--- config.mk ---
export PLATFORM = asap7
export DESIGN_NAME = uart_rx_byte_flat
export DESIGN_NICKNAME = d
export VERILOG_FILES = /design/src/rtl/uart_rx_byte_if.sv /design/src/rtl/uart_rx_byte.sv /design/src/flat_wrapper.sv
export SDC_FILE = /design/constraint.sdc
export NUM_CORES = 1
export LEC_CHECK = 0
export ABC_CLOCK_PERIOD_IN_PS = 488
export BUFFER_PORTS_ARGS = -buffer_cell BUFx2_ASAP7_75t_R
export CORE_MARGIN = 1
export CORE_UTILIZATION = 50
export CORNER = BC
export CTS_BUF_LIST = BUFx8_ASAP7_75t_R BUFx16f_ASAP7_75t_R
export DETAILED_ROUTE_END_ITERATION = 6
export GPL_TIMING_DRIVEN = 0
export PLACE_DENSITY = 0.7
export SETUP_SLACK_MARGIN = 15.0
export SLEW_MARGIN = 10
export SYNTH_ARGS = -nofsm -noshare
export SYNTH_HDL_FRONTEND = slang
export SYNTH_SLANG_ARGS = --single-unit
--- constraint.sdc ---
# times in ps, capacitances in fF
create_clock -name clk -period 488 [get_ports clk]
set_input_delay 48.8 -clock clk [delete_from_list [all_inputs] [get_ports clk]]
set_output_delay 48.8 -clock clk [all_outputs]
set_load 2 [all_outputs]
--- src/rtl/uart_rx_byte_if.sv ---
// rtl/uart_rx_byte_if.sv - UART receiver line and byte-output bundle
// master: the receiver (drives bytes/strobes); slave: line driver and byte consumer.
interface uart_rx_byte_if;
  logic       rx;
  logic [7:0] rx_byte;
  logic       received;
  logic       frame_err;
  logic       busy;

  modport master (
    input  rx,
    output rx_byte,
    output received,
    output frame_err,
    output busy
  );

  modport slave (
    output rx,
    input  rx_byte,
    input  received,
    input  frame_err,
    input  busy
  );
endinterface

--- src/rtl/uart_rx_byte.sv ---
// rtl/uart_rx_byte.sv - 8N1 UART byte receiver with stop-bit error flag
// Samples each bit once at its centre; a bad stop bit parks in WAIT_IDLE until the line recovers.
module uart_rx_byte #(
  parameter int CLKS_PER_BIT = 5208
) (
  input  logic           clk,
  input  logic           rst,
  uart_rx_byte_if.master bus
);

  localparam int CNT_W = (CLKS_PER_BIT > 1) ? $clog2(CLKS_PER_BIT) : 1;
  localparam logic [CNT_W-1:0] HALF = CNT_W'((CLKS_PER_BIT - 1) / 2);
  localparam logic [CNT_W-1:0] LAST = CNT_W'(CLKS_PER_BIT - 1);

  typedef enum logic [2:0] {
    S_IDLE,
    S_START,
    S_DATA,
    S_STOP,
    S_WAIT_IDLE
  } state_t;

  logic             sync1_q, sync1_d;
  logic             sync2_q, sync2_d;
  state_t           state_q, state_d;
  logic [CNT_W-1:0] cnt_q, cnt_d;
  logic [2:0]       bit_idx_q, bit_idx_d;
  logic [7:0]       shift_q, shift_d;
  logic [7:0]       rx_byte_q, rx_byte_d;
  logic             received_q, received_d;
  logic             frame_err_q, frame_err_d;
  logic             rxs;

  assign sync1_d = bus.rx;
  assign sync2_d = sync1_q;
  assign rxs     = sync2_q;

  always_ff @(posedge clk or posedge rst) begin
    if (rst) begin
      sync1_q     <= 1'b1;
      sync2_q     <= 1'b1;
      state_q     <= S_IDLE;
      cnt_q       <= '0;
      bit_idx_q   <= '0;
      shift_q     <= '0;
      rx_byte_q   <= '0;
      received_q  <= 1'b0;
      frame_err_q <= 1'b0;
    end else begin
      sync1_q     <= sync1_d;
      sync2_q     <= sync2_d;
      state_q     <= state_d;
      cnt_q       <= cnt_d;
      bit_idx_q   <= bit_idx_d;
      shift_q     <= shift_d;
      rx_byte_q   <= rx_byte_d;
      received_q  <= received_d;
      frame_err_q <= frame_err_d;
    end
  end

  always_comb begin
    state_d     = state_q;
    cnt_d       = cnt_q;
    bit_idx_d   = bit_idx_q;
    shift_d     = shift_q;
    rx_byte_d   = rx_byte_q;
    received_d  = 1'b0;
    frame_err_d = 1'b0;

    case (state_q)
      S_IDLE: begin
        cnt_d = '0;
        if (!rxs) begin
          state_d = S_START;
        end
      end

      // A start bit must still be low at its centre, otherwise it was a glitch.
      S_START: begin
        if (cnt_q == HALF) begin
          cnt_d = '0;
          if (!rxs) begin
            state_d   = S_DATA;
            bit_idx_d = '0;
          end else begin
            state_d = S_IDLE;
          end
        end else begin
          cnt_d = cnt_q + CNT_W'(1);
        end
      end

      S_DATA: begin
        if (cnt_q == LAST) begin
          cnt_d   = '0;
          shift_d = {rxs, shift_q[7:1]};
          if (bit_idx_q == 3'd7) begin
            state_d = S_STOP;
          end else begin
            bit_idx_d = bit_idx_q + 3'd1;
          end
        end else begin
          cnt_d = cnt_q + CNT_W'(1);
        end
      end

      // Leaving at the stop-bit centre gives half a bit of slack for the next start edge.
      S_STOP: begin
        if (cnt_q == LAST) begin
          cnt_d = '0;
          if (rxs) begin
            rx_byte_d  = shift_q;
            received_d = 1'b1;
            state_d    = S_IDLE;
          end else begin
            frame_err_d = 1'b1;
            state_d     = S_WAIT_IDLE;
          end
        end else begin
          cnt_d = cnt_q + CNT_W'(1);
        end
      end

      S_WAIT_IDLE: begin
        cnt_d = '0;
        if (rxs) begin
          state_d = S_IDLE;
        end
      end

      default: begin
        state_d = S_IDLE;
        cnt_d   = '0;
      end
    endcase
  end

  assign bus.rx_byte   = rx_byte_q;
  assign bus.received  = received_q;
  assign bus.frame_err = frame_err_q;
  assign bus.busy      = (state_q != S_IDLE);

endmodule
--- src/flat_wrapper.sv ---
// flat-port wrapper written by rule: the top's interface ports become plain ports
module uart_rx_byte_flat 
#(
  parameter int CLKS_PER_BIT = 5208
)
  (clk, rst, bus_rx, bus_rx_byte, bus_received, bus_frame_err, bus_busy);
  uart_rx_byte_if bus_i ();
  input  logic clk;
  input  logic rst;
  input wire logic [$bits(bus_i.rx)-1:0] bus_rx;
  output wire logic [$bits(bus_i.rx_byte)-1:0] bus_rx_byte;
  output wire logic [$bits(bus_i.received)-1:0] bus_received;
  output wire logic [$bits(bus_i.frame_err)-1:0] bus_frame_err;
  output wire logic [$bits(bus_i.busy)-1:0] bus_busy;
  assign bus_i.rx = bus_rx;
  assign bus_rx_byte = bus_i.rx_byte;
  assign bus_received = bus_i.received;
  assign bus_frame_err = bus_i.frame_err;
  assign bus_busy = bus_i.busy;
  uart_rx_byte #(.CLKS_PER_BIT(CLKS_PER_BIT)) u_core (.clk(clk), .rst(rst), .bus(bus_i));
endmodule
==> metrics.md, run 1 <==
| Metric | Value |
|---|---|
| Status | `complete, no violations` |
| Slew HR | `22.9%` |
| Register area share after synthesis | `roughly half` |
| Setup Buffers After CTS | `0` |
| Total power | `169 µW` |
| ANT cells | `0` |
| Hold Vio Cnt, Final | `0` |
| Share of cells above drive strength 1 | `25.5%` |
| Max-Cap Viols | `0` |
| Num CTS Buffers | `5` |
| Critical path's most frequent cell | `OR5x1` |
| Crit-path max FO | `9` |
| Reg2reg path depth | `6` |
| Buf/Inv on CP | `1` |
| Final hold slack | `11.1 ps` |
| Worst-skew pair later-pin latency | `between 30 and 40 ps` |
| Row cnt | `27` |
| Critical path capture point type | `register` |
| Setup CP Type | `reg2reg` |
| WL final | `~450 µm` |
| Worst path slowest cell | `DFFASRHQNx1` |
| Vias in the first global route | `1705` |
| Worst Tran Pin Value | `247 ps` |
| Worst Slack Setup Final | `259 ps` |
| Sink Count | `39` |
| CTS Hold Bufs | `0` |
| LEAKAGE | `between 0.015 and 0.02 µW` |
| FF-to-FF Start | `u_core.cnt_q[2]` |
| Longest Clk Path Bufs | `2` |
| CTS tree | `done` |
| Hold Path Class | `in2reg` |
| CTS clock-pin slew for the worst setup and hold paths | `~12 ps` |
| Initial DRT Pass Iterations | `2` |
| Total track usage | `6.73%` |
| Core ar. | `55.1 µm²` |
| Synth Cell Area | `29.0 µm²` |
| Drt wl/cell | `1.50 µm` |
| DRC violations left | `0` |
| Critical path arrival | `252 ps` |
| Tcrit/Tclk final | `47.0%` |
| Die Area | `92.5 µm²` |
| Overflow after GRT | `0` |
| # resized after CTS | `0` |
| Critical Path RT | `about 500 ps` |
| Routed Antenna Nets | `0` |
| Global-route wire length before repair | `769 µm` |
| Nets | `about 250` |
| Post-DP HPWL | `between 300 and 400 µm` |
| Tmin final | `229 ps` |
| M4 WL | `27 µm` |
| FF-to-FF End | `u_core.shift_q[7]` |
| Final setup fails | `0` |
| Synth area leader | `DFFASRHQNx1` |
| I/O Buffers | `13` |
| Syn Inst Count | `188` |
| Area growth, synth to finish | `18.1%` |
| Number of library cell types mapped by synthesis | `30` |
| Layout Utilization | `62.2%` |
| Pre-CTS setup slack | `262 ps` |
| Max frequency | `4.36 GHz` |
| Die width | `9.62 µm` |
| Placer Congestion | `between 0.5 and 0.6` |
| Min-delay src | `bus_rx` |
| Reg2reg setup slack | `roughly 260 ps` |
| Worst-path cell chain | `OR3x1 > OR5x1 > OR5x1 > BUFx6f > NAND2x1 > OA21x2` |
| M3 wire len | `227 µm` |
| Top post-synthesis cells by area | `DFFASRHQNx1 (51%), NAND2x1 (6.6%), AND2x2 (3.9%)` |
| H-tree Lvls | `2` |
| Min-Delay Endpoint | `u_core.sync1_q` |
| Starting Density | `52.6%` |
| Setup TNS | `0 ps` |
| Largest net degree at the start of global routing | `40` |
| FF+latch count, synth | `39` |
| Crit path largest cell delay | `~57 ps` |
| Clock skew | `approximately 1.8 ps` |
| Top delay family on crit path | `simple AND/OR/NAND/NOR gates` |
| Hold path depth | `1` |
| DRT M2 WL | `184 µm` |
| Yosys warns | `1` |
| CP Launch Type | `register` |
| Storage cell area | `14.8 µm²` |
| Avg Cell Area, Syn | `~0.15 µm²` |
| Unrepaired setup endpoints after global routing | `false` |
| PD cells | `approximately 4900 nW/µm²` |
| Iter 0 DRT Violations | `21` |
| IO Pins | `14` |
| Top-area cell type share of the netlist area | `51.0%` |
| Max-slew violations | `0` |
| Multi-input gate area | `~12 µm²` |
| FILL cells | `324` |
| VDD IR-drop max | `1810 µV` |
| Clk Tree Root Cell | `BUFx8` |
| Via count | `1832` |
| Die height | `9.62 µm` |
| Via density | `6.09` |
[state kept, by name, summed over array words and instances, names as in the netlist]
register / flops
u_core.shift_q: 8
u_core.sync1_q: 1
u_core.rxs: 1
u_core.bit_idx_q: 3
u_core.state_q: 3
u_core.bus.rx_byte: 8
u_core.cnt_q: 13
u_core.bus.frame_err: 1
u_core.bus.received: 1
[cells in the final DEF (no fill, tap or decap), types with 5 or more instances in the layout]
cell         instances
OR2x2                5
BUFx2               15
INVx1               25
AOI21x1              7
OR5x1                5
AND3x1              13
NAND2x1             22
TIEHIx1             39
DFFASRHQNx1         39
OA21x2              11
OR3x1                8
BUFx8                5
AND2x2              13
OR4x1                6
[worst reg2reg max path, delay by kind of cell (launching register included)]
kind / cells / stage delay, ps
simple gates: 4 / 125
flops: 1 / 57
buf+inv: 1 / 19
compound gates: 1 / 17
[through the flow]
| stage | area (µm²) | std cells |
|---|---|---|
| after floorplan | 30.7 | 226 |
| final | 34.3 | 301 |
| after detailed placement | 33.2 | 293 |
| after CTS | 34.3 | 301 |
| after global routing | 34.3 | 301 |
| after global placement | 33.2 | 293 |
[Yosys cell counts, drive strengths merged]
master,n
XOR2,1
OAI22,2
AOI211,3
NOR3,2
BUF,7
OR5,5
AO22,1
NAND2,22
AND4,2
OR4,6
AND3,13
INV,24
AOI21,7
OR3,8
AND5,3
NOR2,3
OR2,6
OA22,1
TIEHI,1
OA21,11
XNOR2,3
OAI21,4
AND2,14
DFFASRHQN,39
[metal layers]
metal	part of all wire, %	up-vias	track usage, %
M1	-	705	-
M7	0	-	0
M4	6.0	10	2.24
M3	50	55	13.3
M6	0	0	0
M2	41	1062	15.2
M5	2.4	0	2.19
[final cells by class]
cell class              count  share of cell area [%]
flip-flops and latches     39                    43.1
tie cells                  39                    4.98
inverters                  24                    3.06
clock inverters             3                   0.553
well taps                  54                    4.60
clock buffers               5                    2.55
multi-input cells         117                    36.0
plain buffers               7                    2.38
repair buffers             13                    2.77
[worst max-delay path by stage]
stage | from | cells past startpoint | slack [ps] | to
after floorplan | u_core.cnt_q[1] | 7 | 272 | u_core.shift_q[7]
after global placement | u_core.cnt_q[2] | 6 | 261 | u_core.shift_q[7]
after detailed placement | u_core.cnt_q[2] | 6 | 262 | u_core.shift_q[7]
after CTS | u_core.cnt_q[2] | 6 | 259 | u_core.shift_q[7]
after global routing | u_core.cnt_q[2] | 6 | 252 | u_core.shift_q[7]
final | u_core.cnt_q[2] | 6 | 259 | u_core.shift_q[7]
[report_power, final]
group	total (µW)	leakage, µW	switching [µW]	internal, µW
clock	91.9	0.000875	42.9	49.0
sequential	70.1	0.00401	0.203	69.9
combinational	6.82	0.0126	5.96	0.853
total	169	0.0174	49.1	120
[kinds of logic (layout without fill, tap and decap cells)]
family / count (synthesis) / count (layout) / synth area share, %
AND/OR/NAND/NOR: 84 / 84 / 28.1
flip-flops: 39 / 39 / 51.0
buffers and inverters: 31 / 52 / 6.43
AO/OA/AOI/OAI: 29 / 29 / 12.1
XOR/XNOR: 4 / 4 / 2.26
other: 1 / 39 / 0.151
Power figures use the tool's default switching activity.
==> run 2, diff against run 1 <==
Settings changed: ABC_CLOCK_PERIOD_IN_PS 488 to 190, PLACE_DENSITY 0.7 to 0.72.
Clock period 488 ps to 190 ps, I/O delays scaled along.
==> run 2 against run 1 <==
  * The flow now finishes with violations (setup timing)
  * Register-to-register slack got worse by 280 ps
  * Wire length increased by 20%
  * First-iteration DRC count decreased by 24%
  * Die area unchanged
  * Count of clock-buffer cells in the layout increased by 1
  * Non-clock buffer count increased by 42
  * Critical path depth unchanged
  * Sequential share of layout area decreased by 5.9 points
  * Via count increased by 12%
  * Critical path type unchanged
  * Largest cell class unchanged
==> metrics.md, run 2 (same netlist as run 1, synthesis figures left out) <==
| Metric | Value |
|---|---|
| Status | `finished with violations` |
| Failing checks | `setup timing` |
| Worst Tran Pin Value | `244 ps` |
| Storage cell area | `14.8 µm²` |
| Tmin final | `209 ps` |
| Reg2reg path depth | `6` |
| Total power | `~460 µW` |
| Min-Delay Endpoint | `u_core.sync1_q` |
| Setup CP Type | `reg2reg` |
| Starting Density | `52.6%` |
| Worst Slack Setup Final | `-19.3 ps` |
| Share of cells above drive strength 1 | `38.4%` |
| FF-to-FF End | `u_core.cnt_q[12]` |
| Sw Ratio | `27.7%` |
| Nets | `roughly 290` |
| Dpl cell area | `33.5 µm²` |
| Row cnt | `27` |
| I/O Buffers | `13` |
| Worst-skew pair later-pin latency | `between 30 and 40 ps` |
| FILL cells | `271` |
| Tcrit/Tclk final | `110%` |
| Clk Tree Root Cell | `BUFx8` |
| CP Launch Type | `register` |
| M3 GRT Util | `16.8%` |
| Placed insts | `293` |
| PD cells | `between 10000 and 15000 nW/µm²` |
| Vias in the first global route | `1933` |
| Commonest non-fill, non-tap cells in the layout | `DFFASRHQNx1 (39), TIEHIx1 (39), BUFx3 (27)` |
| Post-DP HPWL | `330 µm` |
| Iter 0 DRT Violations | `16` |
| Top Usage Layer GRT | `M3` |
| Num CTS Buffers | `5` |
| Sink Count | `39` |
| H-tree Lvls | `2` |
| Hold Vio Cnt, Final | `0` |
| Max-Cap Viols | `0` |
| Placer Congestion | `0.492` |
| Slew HR | `23.7%` |
| Number of flip-flops in the largest register | `13` |
| DRC violations left | `0` |
| Critical path arrival | `234 ps` |
| Overflow after GRT | `0` |
| Clock skew | `2.32 ps` |
| Die height | `9.62 µm` |
| Die width | `9.62 µm` |
| Max-slew violations | `0` |
| Pint | `329 µW` |
| WL final | `543 µm` |
| VDD IR-drop max | `4200 µV` |
| ANT cells | `0` |
| Setup TNS | `-296 ps` |
| GRT M2 Usage | `15.2%` |
| Hold Path Class | `in2reg` |
| Logic pwr share | `4.1%` |
| Power share of the sequential group | `39.5%` |
| Largest net degree at the start of global routing | `40` |
| Multi-input gate area | `13.0 µm²` |
| CTS clock-pin slew for the worst setup and hold paths | `13 ps` |
| Global-route wire length before repair | `between 800 and 900 µm` |
| Unrepaired setup endpoints after global routing | `true` |
| Die Area | `92.5 µm²` |
| Hold path depth | `3` |
| Critical Path RT | `214 ps` |
| Layout Utilization | `71.9%` |
| Critical path capture point type | `register` |
| Psw | `between 100 and 150 µW` |
| Max frequency | `between 4 and 5 GHz` |
| FF-to-FF Start | `u_core.cnt_q[0]` |
| Area growth, synth to finish | `36.6%` |
| M4 usage | `2.33%` |
| Core ar. | `about 55 µm²` |
| CTS tree | `done` |
| Largest Register | `u_core.cnt_q` |
| Total track usage | `7.58%` |
| Longest Clk Path Bufs | `2` |
| LEAKAGE | `between 0.02 and 0.03 µW` |
| Post-layout instance area | `between 30 and 40 µm²` |
| Routed Antenna Nets | `0` |
| Initial DRT Pass Iterations | `2` |
| Crit-path max FO | `5` |
| Final setup fails | `25` |
| IO Pins | `14` |
| Post-route insts no fill | `around 340` |
| Min-delay src | `bus_rx` |
| Drt wl/cell | `around 1.6 µm` |
| Reg2reg setup slack | `-19 ps` |
| Via density | `5.99` |
| Clock power frac | `56.4%` |
| Via count | `between 2000 and 2500` |
## run 2: changes by cell type in the layout (fill, tap and decap cells not counted), moves of 2 or more
cell    before  now
AND2x2      13   11
AND2x4       1    3
AND5x1       2    0
AND5x2       1    3
BUFx3        1   27
BUFx4f       0    2
BUFx6f       4   16
## run 2: metrics by stage
step	hold slack [ps]	worst slack (ps)
after detailed placement	20.1	-31.3
after CTS	4.33	-22.0
after floorplan	9.03	-21.7
after global routing	3.62	-22.2
after global placement	20.1	-30.6
final	4.02	-19.3
## run 2: area by class of cell
class | instances | area share [%]
Tie cell | 39 | 4.30
Tap cell | 54 | 3.97
Multi-Input combinational cell | 117 | 32.8
Buffer | 7 | 2.68
Inverter | 24 | 2.65
Clock buffer | 6 | 2.65
Timing Repair Buffer | 55 | 13.4
Sequential cell | 39 | 37.3
Clock inverter | 2 | 0.331
## run 2: worst max path at each step
| stage | cells past startpoint | start | to |
|---|---|---|---|
| floorplan | 6 | u_core.cnt_q[0] | u_core.cnt_q[12] |
| global placement | 6 | u_core.cnt_q[0] | u_core.cnt_q[12] |
| detailed placement | 6 | u_core.cnt_q[0] | u_core.cnt_q[12] |
| CTS | 7 | u_core.cnt_q[1] | u_core.bit_idx_q[2] |
| global route | 6 | u_core.cnt_q[0] | u_core.cnt_q[12] |
| finish | 6 | u_core.cnt_q[0] | u_core.cnt_q[12] |
## run 2: repair_timing
item	4_1_cts	5_1_grt
resized for setup	16	6
hold endpoints to repair	1	0
cloned	2	0
endpoints found under the setup margin	35	35
hold buffers	2	0
pin swaps	16	14
setup buffers	29	9
## run 2: critical path, stage by stage, from the launching register on
cell and delay, ps:
DFFASRHQNx1 43, BUFx6f 17, OR5x1 38, OR5x1 43, OR3x1 29, XNOR2x1 12
AND2x4 15
## run 2: power groups by stage
stage	Combinational [µW]	Clock (µW)	Sequential, µW
2_1_floorplan	15.0	0	184
3_3_place_gp	17.2	0	184
3_5_place_dp	17.3	0	184
4_1_cts	18.2	259	180
5_1_grt	19.8	267	180
6_report	18.5	257	180
## run 2: routing by layer
| metal | vias up | wire [µm] |
|---|---|---|
| M5 | 0 | 11 |
| M7 | - | 0 |
| M4 | 13 | 40 |
| M1 | 789 | - |
| M3 | 94 | 298 |
| M6 | 0 | 0 |
| M2 | 1158 | 193 |
==> run 3, diff against run 2 <==
Settings changed: CTS_BUF_LIST BUFx8_ASAP7_75t_R BUFx16f_ASAP7_75t_R to default.
==> run 3 against run 2 <==
  * The run still ends with setup timing unresolved
  * Critical path depth up 1
  * Non-clock buffer count decreased by 5
  * Clock skew up 1.1 ps
  * Register-to-register slack lost 2 ps
  * Count of clock-buffer cells in the layout increased by 1
  * Global-route usage decreased by 0.20 points
  * Flip-flop and latch count unchanged
  * Sequential power hardly changed
  * Worst setup slack got worse by 2.3 ps
  * Critical endpoint unchanged
  * Largest cell class unchanged
==> metrics.md, run 3 (same netlist as run 1, synthesis figures left out) <==
| Metric | Value |
|---|---|
| Overflow after GRT | `0` |
| Longest Clk Path Bufs | `2` |
| Final setup fails | `35` |
| Total track usage | `7.37%` |
| Row cnt | `27` |
| Largest Register | `u_core.cnt_q` |
| Via density | `6.02` |
| WL final | `524 µm` |
| M4 WL | `approximately 34 µm` |
| Clk Tree Root Cell | `BUFx2` |
| Area growth, synth to finish | `33.0%` |
| IO Pins | `14` |
| CTS clock-pin slew for the worst setup and hold paths | `27 ps` |
| Total power | `400 µW` |
| Die Area | `92.5 µm²` |
| Share of cells above drive strength 1 | `36.6%` |
| Slew HR | `between 20% and 30%` |
| Setup CP Type | `reg2reg` |
| Unrepaired setup endpoints after global routing | `true` |
| Commonest non-fill, non-tap cells in the layout | `DFFASRHQNx1 (39), TIEHIx1 (39), INVx1 (24), BUFx3 (24), NAND2x1 (22)` |
| M3 wire len | `about 290 µm` |
| Crit-path max FO | `5` |
| ANT cells | `0` |
| Initial DRT Pass Iterations | `3` |
| Max-Cap Viols | `0` |
| Die width | `9.62 µm` |
| Num CTS Buffers | `5` |
| Max frequency | `4.73 GHz` |
| Routed Antenna Nets | `0` |
| Nets | `286` |
| Critical path arrival | `between 200 and 250 ps` |
| Layout Utilization | `between 70% and 80%` |
| Post-DP HPWL | `approximately 330 µm` |
| Hold Vio Cnt, Final | `0` |
| Critical path capture point type | `register` |
| Status | `finished with violations` |
| Final hold slack | `11.5 ps` |
| H-tree Lvls | `2` |
| Placer Congestion | `between 0.4 and 0.5` |
| VDD IR-drop max | `~3500 µV` |
| Iter 0 DRT Violations | `48` |
| DRT M2 WL | `191 µm` |
| Critical Path RT | `220 ps` |
| Core ar. | `approximately 55 µm²` |
| Starting Density | `52.6%` |
| Hold Path Class | `in2reg` |
| Tcrit/Tclk final | `111%` |
| Die height | `between 9 and 10 µm` |
| Pre-CTS setup slack | `-31.3 ps` |
| Worst Slack Setup Final | `-21.6 ps` |
| Worst Tran Pin Value | `243 ps` |
| DRC violations left | `0` |
| Max-slew violations | `0` |
| Worst-skew pair later-pin latency | `between 30 and 40 ps` |
| Drt wl/cell | `1.55 µm` |
| LEAKAGE | `0.0248 µW` |
| Number of flip-flops in the largest register | `13` |
| Tmin final | `212 ps` |
| CTS tree | `done` |
| Clock skew | `3.39 ps` |
| Setup TNS | `-397 ps` |
| Failing checks | `setup timing` |
| Global-route wire length before repair | `roughly 850 µm` |
| I/O Buffers | `13` |
| CP Launch Type | `register` |
| PD cells | `10400 nW/µm²` |
| Largest net degree at the start of global routing | `40` |
| Sink Count | `39` |
| Vias in the first global route | `1894` |
| Via count | `2034` |
[run 3: cell count changes in the layout (fill, tap and decap cells not counted), sizes merged]
cell,before,now
INV,26,25
BUF,68,64
[run 3: what timing repair did]
item	CTS	global route
cloned	2	0
endpoints found under the hold margin	1	0
setup endpoints to repair	35	36
hold buffers	3	0
pin swaps	20	11
setup buffers	26	6
gates resized for setup	16	4
[run 3: critical path: stages, from the launching register on]
cell         delay [ps]
DFFASRHQNx1          46
BUFx6f               17
BUFx6f               12
OR5x1                30
OR5x1                41
OR3x1                28
XNOR2x1              12
AND2x4               15
[run 3: worst paths after layout]
| path | from | endpoint | slack (ps) | depth (start not counted) |
|---|---|---|---|---|
| setup / recovery | u_core.cnt_q[0] | u_core.cnt_q[12] | -22 | 7 |
| hold / removal | bus_rx | u_core.sync1_q | 12 | 4 |
| setup reg to reg | u_core.cnt_q[0] | u_core.cnt_q[12] | -22 | 7 |
| hold reg to reg | u_core.sync1_q | u_core.rxs | 32 | 1 |
| max in group asynchronous | rst | u_core.sync1_q | 71 | 2 |
| min in group asynchronous | rst | u_core.bus.received | 37 | 2 |
[run 3: cell type report]
class | instances | area, µm²
fill | 291 | 16.5
sequential | 39 | 14.8
multi-input combinational | 117 | 12.8
timing repair buffer | 50 | 4.77
tie | 39 | 1.71
tap | 54 | 1.57
buffer | 7 | 1.06
inverter | 24 | 1.05
clock buffer | 7 | 0.773
clock inverter | 1 | 0.0729
[run 3: report_power, final]
part,internal (µW),switching [µW]
clock network,97.8,106
logic,3.21,15.7
registers,178,0.549
[run 3: stage by stage]
stage               cells  instance area [µm²]
floorplan             226                 31.0
global placement      293                 33.5
detailed placement    293                 33.5
CTS                   332                 38.0
global route          338                 38.6
finish                338                 38.6
[run 3: routing by layer]
layer / track usage [%] / part of all wire, % / vias up
M1: - / - / 779
M2: 15.0 / 36 / 1165
M3: 16.3 / 55 / 79
M4: 2.28 / 6.5 / 11
M5: 2.24 / 2.1 / 0
M6: 0 / 0 / 0
M7: 0 / 0 / -
